--- config.mk ---
export PLATFORM = ihp-sg13g2
export DESIGN_NAME = tx_frame_sink_flat
export DESIGN_NICKNAME = d
export VERILOG_FILES = /design/src/rtl/tx_pkg.sv /design/src/rtl/tx_frame_sink_if.sv /design/src/rtl/tx_fifo.sv /design/src/rtl/tx_frame_sink.sv /design/src/flat_wrapper.sv
export SDC_FILE = /design/constraint.sdc
export NUM_CORES = 1
export LEC_CHECK = 0
export BUFFER_PORTS_ARGS = -buffer_cell sg13g2_buf_2
export CORE_ASPECT_RATIO = 1.1
export CORE_MARGIN = 30
export CORE_UTILIZATION = 58
export CTS_CLUSTER_SIZE = 5
export DETAILED_ROUTE_END_ITERATION = 10
export GPL_ROUTABILITY_DRIVEN = 0
export HOLD_SLACK_MARGIN = 0.05
export PLACE_DENSITY = 0.79
export SETUP_SLACK_MARGIN = 0.05
export SLEW_MARGIN = 15
export SYNTH_ARGS = -nofsm -noshare
export SYNTH_HDL_FRONTEND = slang
export SYNTH_HIERARCHICAL = 1
export SYNTH_SLANG_ARGS = --single-unit
export TNS_END_PERCENT = 100
--- constraint.sdc ---
create_clock -name clk -period 3.69 [get_ports clk]
set_input_delay 0.5535 -clock clk [delete_from_list [all_inputs] [get_ports clk]]
set_output_delay 0.5535 -clock clk [all_outputs]
set_load 0.02 [all_outputs]
--- src/rtl/tx_pkg.sv ---
// Shared definitions for the tx character-channel frame sink.
//   TX_START / TX_STOP     : frame open / close markers on the 7-bit tx channel
//   TX_PRINT_LO / _HI      : printable character window used by the optional filter
//   tx_entry_t             : one FIFO entry, {last, data}
//   tx_state_e             : framing state (IDLE / FRAME)
package tx_pkg;

  localparam logic [6:0] TX_START    = 7'h00;
  localparam logic [6:0] TX_STOP     = 7'h7F;
  localparam logic [6:0] TX_PRINT_LO = 7'h20;
  localparam logic [6:0] TX_PRINT_HI = 7'h7E;

  typedef struct packed {
    logic       last;
    logic [6:0] data;
  } tx_entry_t;

  typedef enum logic {
    IDLE  = 1'b0,
    FRAME = 1'b1
  } tx_state_e;

  function automatic logic is_printable(input logic [6:0] c);
    return (c >= TX_PRINT_LO) && (c <= TX_PRINT_HI);
  endfunction

endpackage

--- src/rtl/tx_frame_sink_if.sv ---
// Output stream of the frame sink: captured characters with end-of-frame marker.
//   out_data  : character at FIFO head (7'h00 on terminator entries)
//   out_last  : head entry is an end-of-frame terminator
//   out_valid : FIFO non-empty
//   out_ready : consumer accepts head when out_valid && out_ready
// master = the sink (drives the stream), slave = the consumer.
interface tx_frame_sink_if;

  logic [6:0] out_data;
  logic       out_last;
  logic       out_valid;
  logic       out_ready;

  modport master (output out_data, output out_last, output out_valid, input out_ready);
  modport slave  (input out_data, input out_last, input out_valid, output out_ready);

endinterface

--- src/rtl/tx_fifo.sv ---
// Synchronous FIFO of tx_entry_t entries.
//   clk, reset_n : clock, asynchronous active-low reset (pointers only)
//   push, pop    : write / read requests; ignored when they cannot complete
//   din, dout    : write data / head entry (zero while empty)
//   full, empty  : occupancy flags
// Pointers carry one extra wrap bit: equal indices with differing wrap bits
// means full, fully equal pointers mean empty.
module tx_fifo
  import tx_pkg::*;
#(
  parameter int DEPTH = 16
) (
  input  logic      clk,
  input  logic      reset_n,
  input  logic      push,
  input  logic      pop,
  input  tx_entry_t din,
  output tx_entry_t dout,
  output logic      full,
  output logic      empty
);

  localparam int AW = $clog2(DEPTH);

  logic [AW:0] wr_q, wr_d;
  logic [AW:0] rd_q, rd_d;
  logic        do_push, do_pop;
  tx_entry_t   mem [DEPTH];

  assign empty = (wr_q == rd_q);
  assign full  = (wr_q[AW-1:0] == rd_q[AW-1:0]) && (wr_q[AW] != rd_q[AW]);

  // A pop in the same cycle frees the slot, so a full FIFO still accepts a push.
  always_comb begin
    do_pop  = pop && !empty;
    do_push = push && (!full || do_pop);
    wr_d    = do_push ? wr_q + 1'b1 : wr_q;
    rd_d    = do_pop  ? rd_q + 1'b1 : rd_q;
  end

  always_ff @(posedge clk or negedge reset_n) begin
    if (!reset_n) begin
      wr_q <= '0;
      rd_q <= '0;
    end else begin
      wr_q <= wr_d;
      rd_q <= rd_d;
    end
  end

  always_ff @(posedge clk) begin
    if (do_push) mem[wr_q[AW-1:0]] <= din;
  end

  // Storage is not reset; masking keeps the head at zero while empty.
  assign dout = empty ? '0 : mem[rd_q[AW-1:0]];

endmodule

--- src/rtl/tx_frame_sink.sv ---
// Frame sink for the CPU's 7-bit tx character channel.
// Tracks 7'h00 (start) / 7'h7F (stop) markers, captures in-frame characters
// into a FIFO and presents them on a valid/ready stream with a terminator
// entry {last=1, data=0} at each frame end.
//   clk, reset_n : clock, asynchronous active-low reset
//   tx           : character channel, one event per rising edge
//   out_if       : output stream (master modport of tx_frame_sink_if)
//   in_frame     : registered framing state is FRAME
//   frames_done  : completed-frame count, wraps modulo 2^CNT_W
//   overflow     : sticky, a push was dropped on a full FIFO
// Optional build macro TX_PRINTABLE_FILTER_EN: when defined, in-frame
// characters outside 7'h20..7'h7E are discarded (terminators unaffected).
module tx_frame_sink
  import tx_pkg::*;
#(
  parameter int DEPTH = 16,
  parameter int CNT_W = 16
) (
  input  logic             clk,
  input  logic             reset_n,
  input  logic [6:0]       tx,
  tx_frame_sink_if.master  out_if,
  output logic             in_frame,
  output logic [CNT_W-1:0] frames_done,
  output logic             overflow
);

  tx_state_e        state_q, state_d;
  logic [CNT_W-1:0] frames_q, frames_d;
  logic             overflow_q, overflow_d;

  logic      push_req, frame_end, pop_fire;
  logic      fifo_full, fifo_empty;
  tx_entry_t push_entry, head;

  assign pop_fire = !fifo_empty && out_if.out_ready;

  always_comb begin
    state_d    = state_q;
    push_req   = 1'b0;
    push_entry = '0;
    frame_end  = 1'b0;
    case (state_q)
      IDLE: begin
        if (tx == TX_START) state_d = FRAME;
      end
      FRAME: begin
        if (tx == TX_STOP) begin
          push_req   = 1'b1;
          push_entry = '{last: 1'b1, data: 7'h00};
          frame_end  = 1'b1;
          state_d    = IDLE;
        end else if (tx != TX_START) begin
`ifdef TX_PRINTABLE_FILTER_EN
          push_req   = is_printable(tx);
`else
          push_req   = 1'b1;
`endif
          push_entry = '{last: 1'b0, data: tx};
        end
      end
      default: state_d = IDLE;
    endcase

    // A dropped terminator still counts as a completed frame.
    frames_d   = frames_q + {{(CNT_W-1){1'b0}}, frame_end};
    overflow_d = overflow_q || (push_req && fifo_full && !pop_fire);
  end

  always_ff @(posedge clk or negedge reset_n) begin
    if (!reset_n) begin
      state_q    <= IDLE;
      frames_q   <= '0;
      overflow_q <= 1'b0;
    end else begin
      state_q    <= state_d;
      frames_q   <= frames_d;
      overflow_q <= overflow_d;
    end
  end

  tx_fifo #(.DEPTH(DEPTH)) u_fifo (
    .clk     (clk),
    .reset_n (reset_n),
    .push    (push_req),
    .pop     (pop_fire),
    .din     (push_entry),
    .dout    (head),
    .full    (fifo_full),
    .empty   (fifo_empty)
  );

  assign out_if.out_valid = !fifo_empty;
  assign out_if.out_data  = head.data;
  assign out_if.out_last  = head.last;
  assign in_frame         = (state_q == FRAME);
  assign frames_done      = frames_q;
  assign overflow         = overflow_q;

endmodule

--- src/flat_wrapper.sv ---
// flat-port wrapper written by rule: the top's interface ports become plain ports
module tx_frame_sink_flat import tx_pkg::*;
#(
  parameter int DEPTH = 16,
  parameter int CNT_W = 16
)
  (clk, reset_n, tx, in_frame, frames_done, overflow, out_if_out_data, out_if_out_last, out_if_out_valid, out_if_out_ready);
  tx_frame_sink_if out_if_i ();
  input  logic clk;
  input  logic reset_n;
  input  logic [6:0] tx;
  output logic in_frame;
  output logic [CNT_W-1:0] frames_done;
  output logic overflow;
  output wire logic [$bits(out_if_i.out_data)-1:0] out_if_out_data;
  output wire logic [$bits(out_if_i.out_last)-1:0] out_if_out_last;
  output wire logic [$bits(out_if_i.out_valid)-1:0] out_if_out_valid;
  input wire logic [$bits(out_if_i.out_ready)-1:0] out_if_out_ready;
  assign out_if_out_data = out_if_i.out_data;
  assign out_if_out_last = out_if_i.out_last;
  assign out_if_out_valid = out_if_i.out_valid;
  assign out_if_i.out_ready = out_if_out_ready;
  tx_frame_sink #(.DEPTH(DEPTH), .CNT_W(CNT_W)) u_core (.clk(clk), .reset_n(reset_n), .tx(tx), .out_if(out_if_i), .in_frame(in_frame), .frames_done(frames_done), .overflow(overflow));
endmodule
--- ihp-sg13g2_excerpts/config.mk ---
# Excerpt of ihp-sg13g2/config.mk
# A value set with ?= is a default, which the design's own settings replace.
export DONT_USE_CELLS += \
sg13g2_lgcp_1 \
sg13g2_sighold \
sg13g2_slgcp_1 \
sg13g2_dfrbp_2
export MIN_ROUTING_LAYER    ?= Metal2
export MAX_ROUTING_LAYER    ?= Metal5
--- ihp-sg13g2_excerpts/tech.lef ---
# Excerpt of ihp-sg13g2/lef/sg13g2_tech.lef
LAYER Metal2
  TYPE ROUTING ;
  DIRECTION VERTICAL ;
  PITCH 0.48 ;
  WIDTH 0.20 ;
END Metal2
LAYER Metal3
  TYPE ROUTING ;
  DIRECTION HORIZONTAL ;
  PITCH 0.42 ;
  WIDTH 0.20 ;
END Metal3
LAYER Metal4
  TYPE ROUTING ;
  DIRECTION VERTICAL ;
  PITCH 0.48 ;
  WIDTH 0.20 ;
END Metal4
LAYER Metal5
  TYPE ROUTING ;
  DIRECTION HORIZONTAL ;
  PITCH 0.42 ;
  WIDTH 0.20 ;
END Metal5
# Excerpt of ihp-sg13g2/lef/sg13g2_stdcell.lef
SITE CoreSite
  CLASS CORE ;
  SIZE 0.48 BY 3.78 ;
END CoreSite
--- ihp-sg13g2_excerpts/setRC.tcl ---
# Excerpt of ihp-sg13g2/setRC.tcl
# Resistance in kohm and capacitance in pF, per um of wire. Final timing uses extracted values instead.
set_layer_rc -layer Metal2 -resistance 2.53519E-03 -capacitance 1.69121E-04
set_layer_rc -layer Metal3 -resistance 1.54329E-03 -capacitance 1.82832E-04
set_layer_rc -layer Metal4 -resistance 6.31424E-04 -capacitance 1.66454E-04
set_layer_rc -layer Metal5 -resistance 6.84051E-04 -capacitance 8.57431E-05
set_wire_rc -signal -resistance 2.07259E-03 -capacitance 1.73072E-04
set_wire_rc -clock -resistance 2.48603E-03 -capacitance 1.44812E-04
--- ihp-sg13g2_excerpts/cells.lib ---
/* Excerpt of the cell library that the flow read, with its values unchanged. It holds, for a
   selection of cell families, the type with the most instances after synthesis of the first run. It
   also covers part of the worst setup path after synthesis of the first run. Some of that path's
   arcs have their delay table, with only the index points near the path's slews and loads. Where
   several tables fit an arc's edges, the slowest sets its delay; tables that set no delay on this
   path are left out. Further tables are examples, with their first few index points only.
   Everything else is left out. */
/* ihp-sg13g2/lib/sg13g2_stdcell_typ_1p20V_25C.lib */
library (sg13g2_stdcell_typ_1p20V_25C) {
  delay_model : table_lookup;
  capacitive_load_unit (1,pf);
  leakage_power_unit : "1pW";
  time_unit : "1ns";
  voltage_unit : "1V";
  nom_temperature : 25;
  nom_voltage : 1.2;
  operating_conditions (sg13g2_stdcell_typ_1p20V_25C) {
    process : 1;
    temperature : 25;
    voltage : 1.2;
  }
  power_lut_template (POWER_7x7ds1) {
    variable_1 : input_transition_time;
    variable_2 : total_output_net_capacitance;
  }
  lu_table_template (TIMING_DELAY_7x7ds1) {
    variable_1 : input_net_transition;
    variable_2 : total_output_net_capacitance;
  }
  power_lut_template (passive_POWER_7x1ds1) {
    variable_1 : input_transition_time;
  }
  cell (sg13g2_a21o_1) {
    area : 12.7008;
    pin (X) {
      direction : "output";
      function : "((A1*A2)+B1)";
      timing () {
        related_pin : "A2";
        timing_sense : positive_unate;
        timing_type : combinational;
        when : "!B1";
        cell_rise (TIMING_DELAY_7x7ds1) {
          index_1 ("0.0186, 0.0966");
          index_2 ("0.001, 0.0234, 0.039");
          values ( \
            "0.0846909, 0.155278, 0.199183", \
            "0.117911, 0.188922, 0.232824" \
          );
        }
      }
    }
    pin (A1) {
      direction : "input";
      capacitance : 0.00271758;
      rise_capacitance : 0.00270998;
      fall_capacitance : 0.00272519;
    }
    pin (A2) {
      direction : "input";
      capacitance : 0.00280734;
      rise_capacitance : 0.00285139;
      fall_capacitance : 0.00276328;
    }
    pin (B1) {
      direction : "input";
      capacitance : 0.00263163;
      rise_capacitance : 0.00269596;
      fall_capacitance : 0.00256731;
    }
  }
  cell (sg13g2_buf_1) {
    area : 7.2576;
    cell_leakage_power : 110.317;
    pin (X) {
      direction : "output";
      function : "A";
    }
    pin (A) {
      direction : "input";
      capacitance : 0.00226339;
      rise_capacitance : 0.00229273;
      fall_capacitance : 0.00223405;
    }
  }
  cell (sg13g2_dfrbpq_1) {
    area : 48.9888;
    cell_leakage_power : 510.516;
    pin (Q) {
      direction : "output";
      function : "IQ";
      timing () {
        related_pin : "CLK";
        timing_sense : non_unate;
        timing_type : rising_edge;
        cell_fall (TIMING_DELAY_7x7ds1) {
          index_1 ("0.0186, 0.0966");
          index_2 ("0.001, 0.0234, 0.039");
          values ( \
            "0.154285, 0.209118, 0.243731", \
            "0.191894, 0.246853, 0.281603" \
          );
        }
      }
    }
    pin (CLK) {
      direction : "input";
      capacitance : 0.00276968;
      rise_capacitance : 0.00296935;
      fall_capacitance : 0.00253673;
      internal_power () {
        rise_power (passive_POWER_7x1ds1) {
          index_1 ("0.0186, 0.0966");
          values ( \
            "0.0110468, 0.0106605" \
          );
        }
      }
    }
    pin (D) {
      direction : "input";
      capacitance : 0.00141962;
      rise_capacitance : 0.00140953;
      fall_capacitance : 0.00142972;
    }
    pin (RESET_B) {
      direction : "input";
      capacitance : 0.00508666;
      rise_capacitance : 0.00509659;
      fall_capacitance : 0.00507838;
    }
    ff (IQ,IQN) {
      clear : "RESET_B'";
      clocked_on : "CLK";
      next_state : "D";
    }
  }
  cell (sg13g2_mux2_1) {
    area : 18.144;
    cell_leakage_power : 246.339;
    pin (X) {
      direction : "output";
      function : "(!S*A0)+(S*A1)";
      internal_power () {
        related_pin : "S";
        rise_power (POWER_7x7ds1) {
          index_1 ("0.0186, 0.0966");
          index_2 ("0.001, 0.0234");
          values ( \
            "0.00907677, 0.00945737", \
            "0.00898543, 0.00934673" \
          );
        }
      }
    }
    pin (A0) {
      direction : "input";
      capacitance : 0.00278055;
      rise_capacitance : 0.00282301;
      fall_capacitance : 0.00273808;
    }
    pin (A1) {
      direction : "input";
      capacitance : 0.00288461;
      rise_capacitance : 0.0029269;
      fall_capacitance : 0.00284232;
    }
    pin (S) {
      direction : "input";
      capacitance : 0.00505031;
      rise_capacitance : 0.00509659;
      fall_capacitance : 0.00500403;
    }
  }
  cell (sg13g2_nor2b_1) {
    area : 9.072;
    pin (Y) {
      direction : "output";
      function : "!(A+!B_N)";
      timing () {
        related_pin : "A";
        timing_sense : negative_unate;
        timing_type : combinational;
        cell_fall (TIMING_DELAY_7x7ds1) {
          index_1 ("0.0186, 0.0966");
          index_2 ("0.001, 0.0234");
          values ( \
            "0.0218649, 0.0737125", \
            "0.0430792, 0.119788" \
          );
        }
      }
    }
    pin (A) {
      direction : "input";
      capacitance : 0.00292348;
      rise_capacitance : 0.00299738;
      fall_capacitance : 0.00284958;
    }
    pin (B_N) {
      direction : "input";
      capacitance : 0.00226593;
      rise_capacitance : 0.00229613;
      fall_capacitance : 0.00223574;
    }
  }
  cell (sg13g2_xor2_1) {
    area : 14.5152;
    pin (X) {
      direction : "output";
      function : "(A^B)";
      timing () {
        related_pin : "B";
        timing_sense : positive_unate;
        timing_type : combinational;
        when : "!A";
        cell_fall (TIMING_DELAY_7x7ds1) {
          index_1 ("0.0186, 0.0966");
          index_2 ("0.001, 0.0234");
          values ( \
            "0.0809645, 0.141876", \
            "0.112178, 0.174534" \
          );
        }
      }
    }
    pin (A) {
      direction : "input";
      capacitance : 0.00574527;
      rise_capacitance : 0.00581365;
      fall_capacitance : 0.00567688;
    }
    pin (B) {
      direction : "input";
      capacitance : 0.00513561;
      rise_capacitance : 0.00521677;
      fall_capacitance : 0.00505445;
    }
  }
}
======== The excerpt's cells in the synthesized netlist of the first run ========
cells by type
  library cell      count  area of all instances (um2)
  dfrbpq_1          156    7,642.3
  mux2_1            133    2,413.2
  buf_1             24     174.2
  xor2_1            17     246.8
  nor2b_1           11     99.8
  a21o_1            1      12.7
  other types (25)  215    3,390.9
  all cells         557    13,979.7

======== Cell delays on the worst setup path before layout of the first run ========
Ideal clock, no wire load.
launch
  path type ............................... register to register
  clock arrival at the launching flip-flop .. 0.0000 ns
arc by arc
  library cell  arc       transitions   input transition (ns)  load capacitance (pF)  cell delay (ns)  output arrival (ns)
  dfrbpq_1      CLK to Q  rise to fall  0.0000                 0.0168                 0.1839           0.1839
  buf_16        A to X    fall to fall  0.0597                 0.0332                 0.0884           0.2723
  xor2_1        B to X    fall to fall  0.0236                 0.0058                 0.0961           0.3684
  nor4_2        A to Y    fall to rise  0.0554                 0.0261                 0.2740           0.6424
  buf_8         A to X    rise to rise  0.2772                 0.0440                 0.1602           0.8026
  and2_1        B to X    rise to rise  0.0461                 0.0023                 0.0857           0.8883
  buf_1         A to X    rise to rise  0.0273                 0.0148                 0.0938           0.9821
  nor2b_1       A to Y    rise to fall  0.0696                 0.0167                 0.0834           1.0655
  nor2_1        A to Y    fall to rise  0.0660                 0.0077                 0.0970           1.1625
  buf_4         A to X    rise to rise  0.0916                 0.0522                 0.1524           1.3148
  a21o_1        A2 to X   rise to rise  0.0695                 0.0039                 0.1154           1.4302
  buf_4         A to X    rise to rise  0.0387                 0.0408                 0.1142           1.5444
  mux2_1        S to X    rise to fall  0.0574                 0.0014                 0.1565           1.7009
end of the path
  arrival time ............................ 1.7009 ns
  data required time ...................... 3.5680 ns
  setup slack ............................. 1.8671 ns

==> results.md, run 1 <==
- The worst register-to-register path begins at u_core/u_fifo/rd_q[0].
- The actual transition at the worst max-transition pin is 0.4760 ns.
- The die span in x is 208.0 microns.
- In this run, CTS created clock tree buffers numbering 49.
- Detailed placement ended at an HPWL of 17.63 mm.
- The post-route DRC violation count is 0.
- After synthesis the cells add up to 13980 sq um.
- The final count of pins violating max slew is 0.
- The number of nets in the layout is 775.
- After synthesis, the netlist uses 31 different library cells.
- The number of max-fanout violations in the final report is 1.
- Once the clock tree was built, the resizer swapped 0 gates to a different size.
- In the final layout, the share of cells above drive strength 1 is 0.1317.
- The area growth from synthesis to layout is 16.70%.
- The worst path buffer plus inverter count is 3.
- Each instance of the synthesized netlist takes up on average 25.10 sq um.
- The setup TNS is 0 ns.
- The highest achievable clock rate is 397.7 MHz.
- Headroom to the max-slew limit came out at 0.8102.
- The root buffer cell is sg13g2_buf_8.
- Entering global routing, the biggest net connects 17 pins.
- The first TritonRoute pass finished after 4 iterations.
- The cell family contributing the most delay on the critical path is buffers and inverters.
- The cell depth of the worst hold path is 1.
- The later pin in the worst-skew pair is clocked with a latency of 0.37 ns.
- The utilization of the core after routing is 0.6812.
- The worst register-to-register path has a depth of 9.
- The smallest clock period supported by the final layout is computed as 2.514 ns.
- The tap cell instance count is 0.
- In this run the deepest clock path goes through 3 buffers.
- TritonCTS built the clock tree.
- Setup repair after global routing left no endpoint under its margin.
- At the placement stage, the worst setup path has a slack of 1.578 ns.
- The total length of routed wires is 23.75 mm.
- The via-per-instance ratio is 6.292.
- Clock-pin slew was measured on the worst setup and hold paths at 0.02 ns.
- In the finished design, the share of the clock period the worst path needs comes to 0.6814.
- The hold path endpoint is u_core/frames_done[15].
- The floorplan step defined a die boundary enclosing 46350 sq um.
- The power density over the cells is 451.8 nW/um^2.
- The worst clock skew is 0.005167 ns.
- STA classifies the critical path startpoint as a register.
- The initial antenna violation count is 0.
- After clock tree synthesis, the setup repair step added 0 buffers.
- Summed over all cells, the static leakage comes to 603.5 nW.
- In the post-synthesis netlist, the cell with the most instances is sg13g2_dfrbpq_1.
- The worst min-delay path category is reg -> reg.
- For this run, the register share of the synthesized area comes to 0.5467.
- The signal on the critical path passes through buf_1, buf_1, mux4_1, a22oi_1, a21oi_1, buf_2.
- The total number of vias is 4826.
- The starting density of the core is 0.5837.
- The number of standard cells in the layout, taps in and fillers out is 767.
- During placement, the flow inserted port buffers numbering 36.
- Counting stages on the worst path, the most repeated cell is sg13g2_buf_1.
- The final reports fail on fanout limit.
- Counting every sink on the clock net gives 156.
- In the post-synthesis netlist, the biggest area contributors are sg13g2_dfrbpq_1 (55%), sg13g2_mux2_1 (17%), sg13g2_mux4_1 (8.7%).
- The category of the worst setup path capture point is an output pin.
- In this run the register-to-register setup slack is 1.60 ns.
- The number of global-route vias before repair is 5092.
- Of the post-synthesis cell area, the dominant cell type holds 0.5467.
- The floorplan step set the die height to 222.8 microns.
- Once placement completed, the tool counted placed cells totaling 714.
- 37 I/O pins were placed.
- The largest stage delay on the critical path is 0.37 ns.
- The number of buffers inserted by hold repair at cts is 0.
- The global-route wire length before repair is 36.55 mm.
- The slowest stage of the critical path belongs to the cell sg13g2_buf_1.
- In this run the remaining antenna-violating nets after routing total 0.
- The per-cell routed wire length is 30.97 microns.
- The Metal4 routed wirelength is 772 microns.
- The violation count after the first detailed-routing iteration is 203.
- The flip-flop cell with the highest count after synthesis is sg13g2_dfrbpq_1.
- IR analysis of the VDD net gives a maximum drop of 5.087 mV.
- In the final routing, the length of wire on Metal2 measures 12.81 mm.
- The run finished, with violations left.
- Summed over all nets, wire length on Metal3 after detailed routing comes to 10.17 mm.
- The worst-path maximum fanout is 8.
- The H-tree generated during clock tree synthesis spans 5 levels.
- The commonest cells after synthesis are sg13g2_dfrbpq_1 (156), sg13g2_mux2_1 (133), sg13g2_mux4_1 (32).
- The leftover overflow at the end of global routing is 0.
- The flip-flop and latch count after synthesis is 156.
- At the worst endpoint, the required time is 3.14 ns.
- The final hold violation count is 0.
- In the synthesized netlist, the number of instances is 557.
- The number of antenna diodes in the final layout is 0.
- The core region is 23950 sq um.
- The biggest area contributor in the post-synthesis netlist is sg13g2_dfrbpq_1.
- The final hold slack is 0.2822 ns.
- The final number of setup-violating endpoints is 0.
- The capture instance of the worst register-to-register path is u_core/u_fifo/mem[11][5].
- In this run the top signal layer used is Metal4.
- The startpoint of the lowest-slack hold path is u_core/frames_done[15].
- The initialized floorplan defines 43 standard-cell rows.
- Max-cap violations in this run came to 0.
- The critical setup path kind is reg -> out.
- The Yosys warning count is 5.
- For the worst setup path, the data arrival time is 1.96 ns.
- The worst path meets setup with 1.176 ns of slack.
- Across every metal layer, demand over resource in global routing totals 0.07076.
-- flip-flops by register name (all words and copies together) (netlist names) --
signal	count
u_core/u_fifo/mem	128
u_core/frames_done	16
u_core/overflow	1
u_core/u_fifo/wr_q	5
u_core/in_frame	1
u_core/u_fifo/rd_q	5
-- final cells by class --
cell class	instances	area, sq um
clock buffers	49	1504
multi-input cells	335	5478
clock inverters	4	21.77
flip-flops and latches	156	7642
repair buffers	87	696.7
fillers	1028	7637
inverters	8	43.55
tie cells	128	929.0
-- how the worst max path moves through the flow --
stage / start / endpoint / slack (ns) / depth (start not counted)
2_1_floorplan: u_core/u_fifo/wr_q[2] / u_core/u_fifo/mem[6][7] / 1.87 / 12
3_3_place_gp: u_core/u_fifo/rd_q[0] / out_if_out_data[6] / 1.60 / 6
3_5_place_dp: tx[1] / u_core/u_fifo/mem[8][1] / 1.58 / 9
4_1_cts: u_core/u_fifo/rd_q[0] / out_if_out_data[6] / 1.15 / 6
5_1_grt: u_core/u_fifo/rd_q[0] / out_if_out_data[3] / 1.04 / 6
6_report: u_core/u_fifo/rd_q[0] / out_if_out_data[6] / 1.18 / 6
-- where the power goes --
group	total [mW]	internal (mW)	switching (mW)
Sequential	3.50	3.23	0.273
Combinational	2.02	1.12	0.901
Clock	1.85	1.29	0.563
Total	7.37	5.63	1.74
-- cell usage in the layout (no fill, tap or decap), types with 6 or more instances in the layout --
cell type and n:
sg13g2_nor2b_1 11, sg13g2_buf_8 33, sg13g2_a22oi_1 6, sg13g2_mux4_1 32
sg13g2_dfrbpq_1 156, sg13g2_tiehi 128, sg13g2_nand2_1 11, sg13g2_nand3_1 21
sg13g2_nand4_1 12, sg13g2_buf_1 51, sg13g2_buf_2 36, sg13g2_and2_1 10
sg13g2_a21oi_2 13, sg13g2_inv_1 12, sg13g2_a21oi_1 20, sg13g2_nor2_1 12
sg13g2_xor2_1 17, sg13g2_mux2_1 133, sg13g2_buf_16 16, sg13g2_xnor2_1 14
-- metal layers --
layer / GRT usage / vias up
Metal1: - / 2459
Metal2: 0.1815 / 2255
Metal3: 0.1067 / 112
Metal4: 0.003168 / 0
Metal5: 0 / -
-- per-stage QoR --
stage | total power [mW] | cell area [sq um]
after floorplan | 5.150 | 14900
after global placement | 5.463 | 14790
after detailed placement | 5.525 | 14790
after CTS | 7.398 | 16320
after global routing | 7.658 | 16320
final | 7.371 | 16320
-- worst reg2reg max path, delay by kind of cell (launching register included) --
family | cells | stage delay, ns
xor+xnor | 1 | 0.19
simple gates | 4 | 0.54
buf+inv | 2 | 0.35
compound gates | 1 | 0.33
flops | 1 | 0.31
mux | 1 | 0.25
-- cell families after synthesis --
family,synth area share
compound gates,0.04048
other cells,0.0005192
flops,0.5467
mux,0.2598
buf+inv,0.06100
simple gates,0.05931
xor+xnor,0.03219
(Power assumes the default switching activity.)
==> run 2, diff against run 1 <==
--- a/config.mk
+++ b/config.mk
@@ -8,12 +8,12 @@
 export BUFFER_PORTS_ARGS = -buffer_cell sg13g2_buf_2
 export CORE_ASPECT_RATIO = 1.1
 export CORE_MARGIN = 30
-export CORE_UTILIZATION = 58
+export CORE_UTILIZATION = 55
 export CTS_CLUSTER_SIZE = 5
 export DETAILED_ROUTE_END_ITERATION = 10
 export GPL_ROUTABILITY_DRIVEN = 0
 export HOLD_SLACK_MARGIN = 0.05
-export PLACE_DENSITY = 0.79
+export PLACE_DENSITY = 0.78
 export SETUP_SLACK_MARGIN = 0.05
 export SLEW_MARGIN = 15
 export SYNTH_ARGS = -nofsm -noshare
==> constraint.sdc (replaced) <==
create_clock -name clk -period 2.2 [get_ports clk]
set_input_delay 0.33 -clock clk [delete_from_list [all_inputs] [get_ports clk]]
set_output_delay 0.33 -clock clk [all_outputs]
set_load 0.02 [all_outputs]
==> run 2 against run 1 <==
The flow still finishes with violations (fanout limit). Clock power up 69%. Die area up 3.9%. Register-to-register slack worse by 1.4 ns. Sequential share of layout area about the same. Non-clock buffer count unchanged. Global-route usage down 0.28 points.
==> results.md, run 2 (synthesis gave the netlist of run 1 again) <==
- The global-route usage over all layers is 0.06799.
- Summed over all nets, wire length on Metal3 after detailed routing comes to 10.30 mm.
- The via-per-instance ratio is 6.278.
- The final reports fail on fanout limit.
- Once the clock tree was built, the setup fixing pass inserted 0 buffers.
- For the pin with the worst max-slew slack, the measured transition is 0.5351 ns.
- The cell area after layout is 16330 sq um.
- The register with the most flip-flops in the layout has 128 of them.
- The highest achievable clock rate is 488.1 MHz.
- The area enclosed by the die boundary is 48170 sq um.
- The number of optimization iterations in the first detailed-route pass is 4.
- The root buffer cell is sg13g2_buf_8.
- Setup repair after global routing left no endpoint under its margin.
- The setup check on the worst reg-to-reg path leaves a slack of 0.16 ns.
- The final period demand of the worst path is 2.049 ns.
- The startpoint of the lowest-slack hold path is tx[6].
- The core region is 25230 sq um.
- The clock tree synthesis step divided the H-tree into 5 levels.
- The number of antenna diodes in the final layout is 0.
- The longest clock path from root to sink contains 3 buffers.
- The worst hold path terminates at u_core/in_frame.
- For this run the aggregate overflow at the end of global routing stands at 0.
- The highest ir drop seen on vdd is 10.44 mV.
- In the final layout, the share of cells above drive strength 1 is 0.1421.
- The wire length on Metal2 is 12.93 mm.
- The post-route DRC violation count is 0.
- The final hold violation count is 0.
- The routed layout has 4815 vias.
- The post-detailed-placement cell area is 14790 sq um.
- The final count of pins violating max slew was 0.
- The number of nets in the layout is 775.
- The cell depth of the worst hold path is 2.
- The number of clock sinks is 156.
- The starting density of the core is 0.5542.
- The worst register-to-register path ends at u_core/u_fifo/mem[6][6].
- The Metal4 routed wirelength is 759 microns.
- The I/O pin count is 37.
- The per-cell routed wire length is 31.27 microns.
- TritonCTS built the clock tree.
- The violation count after the first detailed-routing iteration is 234.
- The category of the worst setup path launch point is a register.
- Max-cap violations in this run came to 0.
- The final hold slack is 0.1431 ns.
- The start of the worst register-to-register path is u_core/u_fifo/rd_q[2].
- The maximum number of pins on one net before global-route repair is 17.
- The worst pin sits at a relative slew slack of 0.7866.
- For the worst-skew pair, the clock arrives at the later sink with an insertion delay of 0.37 ns.
- The clock-pin slew on the worst setup and hold paths is 0.03 ns.
- The top cell types in the final layout, fill and taps aside, are sg13g2_dfrbpq_1 (156), sg13g2_mux2_1 (133), sg13g2_tiehi (128), sg13g2_buf_2 (44), sg13g2_buf_1 (43).
- The analysis attributes to cell leakage a power of 684.8 nW.
- The most common cell after layout, fill and taps aside is sg13g2_dfrbpq_1.
- The critical setup path kind is reg -> out.
- The die is 212.0 microns wide.
- The post-layout worst setup margin is 0.1511 ns.
- STA classifies the critical path endpoint as an output pin.
- The number of global-route vias before repair is 5182.
- Setup violations remaining at the end of the flow were counted as 0.
- The count of buffers inserted at the top-level ports is 36.
- The chip height is 227.2 microns.
- The data required time at the worst endpoint is 1.87 ns.
- The total clock buffers created by CTS is 49.
- Of the available clock period, the critical path in the final layout requires 0.9313.
- The count of nets left with antenna violations once routing finished came out at 0.
- The initial antenna violation count is 0.
- During tapcell insertion the tool placed 0 well taps.
- The path depth of the worst reg2reg path is 7.
- The run finished, with violations left.
- The worst clock skew is 0.005761 ns.
- The worst min-delay path category is in -> reg.
- The worst-path maximum fanout is 7.
- The power density over the cells is 757.4 nW/um^2.
- Relative to the synthesized area, the layout overhead comes to 16.81%.
- The total length of routed wires is 23.99 mm.
- The worst setup timing slack at the placement stage is 0.2184 ns.
- The number of max-fanout violations in the final report was 1.
- The first global-routing pass estimated 37.15 mm of wire.
- For the final routed database, the setup TNS stands at 0 ns.
- The wire-length estimate of the detail-placed layout is 17.47 mm.
- The data arrival at the endpoint of the critical path is 1.72 ns.
- The floorplan has 44 rows.
## run 2: cell count changes in the layout (fill, tap and decap cells not counted)
cell	previous run	this run
sg13g2_buf_2	36	44
sg13g2_buf_1	51	43
## run 2: timing repair
action                     CTS  global route
gates cloned                 0             0
gates resized for setup      2             4
hold buffers                 0             0
setup endpoints to repair    3             5
## run 2: critical path, cell delays in order (launching register included)
cell	delay, ns
sg13g2_dfrbpq_1	0.25
sg13g2_buf_1	0.25
sg13g2_buf_2	0.21
sg13g2_mux4_1	0.25
sg13g2_nor2b_1	0.07
sg13g2_a21oi_1	0.10
sg13g2_a221oi_1	0.09
sg13g2_buf_2	0.13
## run 2: report_power, final
group / internal, mW / switching, mW
sequential: 5.41 / 0.445
combinational: 1.89 / 1.51
clock: 2.16 / 0.957
## run 2: final cells by class
type,count,area [sq um]
Fill cell,1109,8898
Inverter,8,43.55
Tie cell,128,929.0
Multi-Input combinational cell,335,5478
Clock buffer,49,1504
Clock inverter,4,21.77
Sequential cell,156,7642
Timing Repair Buffer,87,711.2
## run 2: through the flow
step	power [mW]	instances	util
after floorplan	8.638	684	-
after global placement	9.128	714	0.5864
after detailed placement	9.244	714	0.5864
after CTS	12.39	767	0.6470
after global routing	12.86	767	0.6473
final	12.37	767	0.6473
## run 2: worst max-delay path by stage
stage	from	endpoint	slack [ns]	cells past startpoint
2_1_floorplan	u_core/u_fifo/wr_q[2]	u_core/u_fifo/mem[6][7]	0.38	12
3_3_place_gp	u_core/u_fifo/rd_q[2]	u_core/u_fifo/mem[6][7]	0.28	7
3_5_place_dp	u_core/u_fifo/rd_q[2]	u_core/u_fifo/mem[6][6]	0.22	7
4_1_cts	u_core/u_fifo/rd_q[1]	out_if_out_data[5]	0.07	7
5_1_grt	u_core/u_fifo/rd_q[1]	out_if_out_data[5]	0.05	7
6_report	u_core/u_fifo/rd_q[1]	out_if_out_data[5]	0.15	7
## run 2: per-layer routing
layer   share of wire  global-route usage  vias to the layer above
Metal4          0.032            0.003651                        0
Metal1              -                   -                     2465
Metal5              0                   0                        -
Metal3           0.43              0.1041                      104
Metal2           0.54              0.1720                     2246
==> run 3, diff against run 2 <==
--- a/config.mk
+++ b/config.mk
@@ -8,12 +8,13 @@
 export BUFFER_PORTS_ARGS = -buffer_cell sg13g2_buf_2
 export CORE_ASPECT_RATIO = 1.1
 export CORE_MARGIN = 30
-export CORE_UTILIZATION = 55
+export CORE_UTILIZATION = 56
+export CTS_BUF_LIST = sg13g2_buf_4 sg13g2_buf_8
 export CTS_CLUSTER_SIZE = 5
 export DETAILED_ROUTE_END_ITERATION = 10
 export GPL_ROUTABILITY_DRIVEN = 0
 export HOLD_SLACK_MARGIN = 0.05
-export PLACE_DENSITY = 0.78
+export PLACE_DENSITY = 0.8
 export SETUP_SLACK_MARGIN = 0.05
 export SLEW_MARGIN = 15
 export SYNTH_ARGS = -nofsm -noshare
==> run 3 against run 2 <==
The flow still finishes with violations (fanout limit). Clock-buffer cell count stayed put. Clock power down 20%. Flip-flop and latch count unchanged. Fmax fell by 0.87%. Die area is 1.3% lower. First-iteration DRC count fell by 8.5%. Worst hold slack gained 0.075 ns. Core utilization up 0.91 points. Critical endpoint is now out_if_out_data[1].
==> results.md, run 3 (synthesis gave the netlist of run 1 again) <==
- Compared with the post-synthesis result, the final layout area differs by 14.65%.
- Setup repair after global routing could not meet its margin everywhere.
- The final layout contains 780 nets.
- Buffers added to address setup during post-CTS repair amount to 0.
- The total leakage power is 641.9 nW.
- The detailed-placement wirelength estimate is 17.41 mm.
- The total number of vias is 4847.
- The clock-pin slew on the worst setup and hold paths is 0.03 ns.
- The first detailed-routing pass took 4 iterations.
- The data arrival at the endpoint of the critical path is 1.74 ns.
- The highest ir drop seen on vdd is 12.70 mV.
- The worst-path cell with the longest stage delay is sg13g2_buf_1.
- The final period demand of the worst path is 2.067 ns.
- The critical path goes through buf_1, buf_1, buf_2, mux4_1, o21ai_1, a221oi_1, buf_2.
- The final reports fail on fanout limit.
- Setup violations remaining at the end of the flow were counted as 0.
- The die covers 47540 sq um.
- Summed over all nets, wire length on Metal4 after detailed routing comes to 705 microns.
- The flow inserted 0 tap cells.
- The I/O pin count is 37.
- After detailed routing, the number of remaining DRC violations is 0.
- The category of the worst setup path capture point is an output pin.
- For the worst-skew pair, the clock arrives at the later sink with an insertion delay of 0.31 ns.
- The total Metal3 wirelength after detailed routing is 10.39 mm.
- The maximum number of pins on one net before global-route repair is 17.
- By startpoint and endpoint, the worst setup path is classified as reg -> out.
- Once detail routing completed, the nets flagged for antenna violations numbered 0.
- The highest achievable clock rate is 483.8 MHz.
- Adding up every negative setup slack in the final design gives 0 ns.
- The run finished, with violations left.
- The worst-path maximum fanout is 7.
- The largest single stage delay on the critical path is 0.24 ns.
- In the final layout, the share of cells above drive strength 1 is 0.1451.
- The most common cell after layout, fill and taps aside is sg13g2_dfrbpq_1.
- The number of max-fanout violations in the final report is 1.
- The core box area is 24420 sq um.
- The register with the most flip-flops in the layout has 128 of them.
- The worst setup timing slack at the placement stage is 0.2692 ns.
- The via-per-instance ratio is 6.278.
- The number of antenna cells inserted is 0.
- The detailed router finished its first iteration with 214 violations.
- Across the routed clock network, the largest skew measured is 0.007728 ns.
- In this run the core area contains 43 standard-cell rows.
- The worst min-delay path category is in -> reg.
- After detailed routing, the total wire length is 23.46 mm.
- The post-layout worst setup margin is 0.1332 ns.
- The count of buffers inserted at the top-level ports is 36.
- The final hold violation count is 0.
- The total power consumption of the routed design is 11.75 mW.
- TritonCTS built the clock tree.
- In the finished design, the share of the clock period the worst path needs comes to 0.9395.
- The per-cell routed wire length is 30.38 microns.
- The chip height is 225.7 microns.
- Power spread over the standard cell area amounts to 733.2 nW/um^2.
- The data required time at the worst endpoint is 1.87 ns.
- For the pin with the worst max-slew slack, the measured transition is 0.3727 ns.
- The number of clock sinks is 156.
- Buffers inserted to repair hold after CTS numbered 0.
- The tool flagged a number of max-cap violations equal to 0.
- The worst setup path is launched from a register.
- The library cells used most frequently in the layout, excluding fill and tap cells, are sg13g2_dfrbpq_1 (156), sg13g2_mux2_1 (133), sg13g2_tiehi (128), sg13g2_buf_8 (49), sg13g2_buf_2 (46).
- The first global-routing pass estimated 36.27 mm of wire.
- The final count of pins violating max slew came to 0.
- The leftover overflow at the end of global routing is 0.
- After detailed routing, the wire length on Metal2 is 12.36 mm.
- The root buffer cell is sg13g2_buf_8.
- Buffers inserted during clock tree synthesis total 49.
- The starting density of the core is 0.5725.
- The H-tree was split into 5 levels.
- The global-route usage over all layers is 0.06667.
- For flop-to-flop paths, the worst setup slack is 0.24 ns.
- The initial antenna violation count came to 0.
- Measured against its own limit, the worst slew margin works out to 0.8514.
- The die is 210.6 microns wide.
- The highest layer touched by signal routing is Metal4.
- The number of global-route vias before repair came to 5249.
- The maximum clock insertion buffer count is 3.
==> run 3: cell types whose count changed in the layout (fill, tap and decap cells not counted), sizes merged <==
cell  change
buf       +5
==> run 3: metal layers <==
metal / global-route usage / up-vias
Metal3: 0.1082 / 130
Metal1: - / 2462
Metal4: 0.0006406 / 0
Metal2: 0.1637 / 2255
Metal5: 0 / -
==> run 3: timing repair <==
item,CTS,global route
cloned,0,0
gates resized for setup,3,4
setup endpoints to repair,4,7
pin swaps,0,0
==> run 3: path summary, 6_finish.rpt <==
path,from,to,cells past startpoint
max,u_core/u_fifo/rd_q[1],out_if_out_data[1],7
min,tx[6],u_core/in_frame,2
max reg2reg,u_core/u_fifo/rd_q[2],u_core/u_fifo/mem[15][5],8
min reg2reg,u_core/frames_done[15],u_core/frames_done[15],1
max in group asynchronous,reset_n,u_core/frames_done[1],2
min in group asynchronous,reset_n,u_core/frames_done[7],1
==> run 3: stage by stage <==
stage,instance area (sq um),util,hold WS [ns],std cells
4_1_cts,16020,0.6559,0.1947,772
3_3_place_gp,14830,0.6075,0.2735,719
6_report,16030,0.6564,0.2185,772
5_1_grt,16030,0.6564,0.1861,772
3_5_place_dp,14830,0.6075,0.2758,719
2_1_floorplan,14900,-,0.2637,684
==> run 3: where the power goes <==
part           switching, mW  internal [mW]  total, mW
Combinational           1.51           1.90       3.41
Clock                  0.860           1.63       2.49
Sequential             0.440           5.41       5.85
==> run 3: final cells by class <==
| type | instances | area (sq um) |
|---|---|---|
| inverter | 8 | 43.55 |
| tie | 128 | 929.0 |
| fill | 1078 | 8392 |
| clock inverter | 4 | 21.77 |
| clock buffer | 49 | 1156 |
| timing repair buffer | 92 | 758.4 |
| multi-input combinational | 335 | 5478 |
| sequential | 156 | 7642 |
==> run 3: worst max-delay path, delay by kind of cell, from the launching register on <==
| kind | cells | cell delay [ns] |
|---|---|---|
| flip-flops | 1 | 0.21 |
| buffers and inverters | 4 | 0.80 |
| AO/OA/AOI/OAI | 2 | 0.28 |
| multiplexers | 1 | 0.12 |
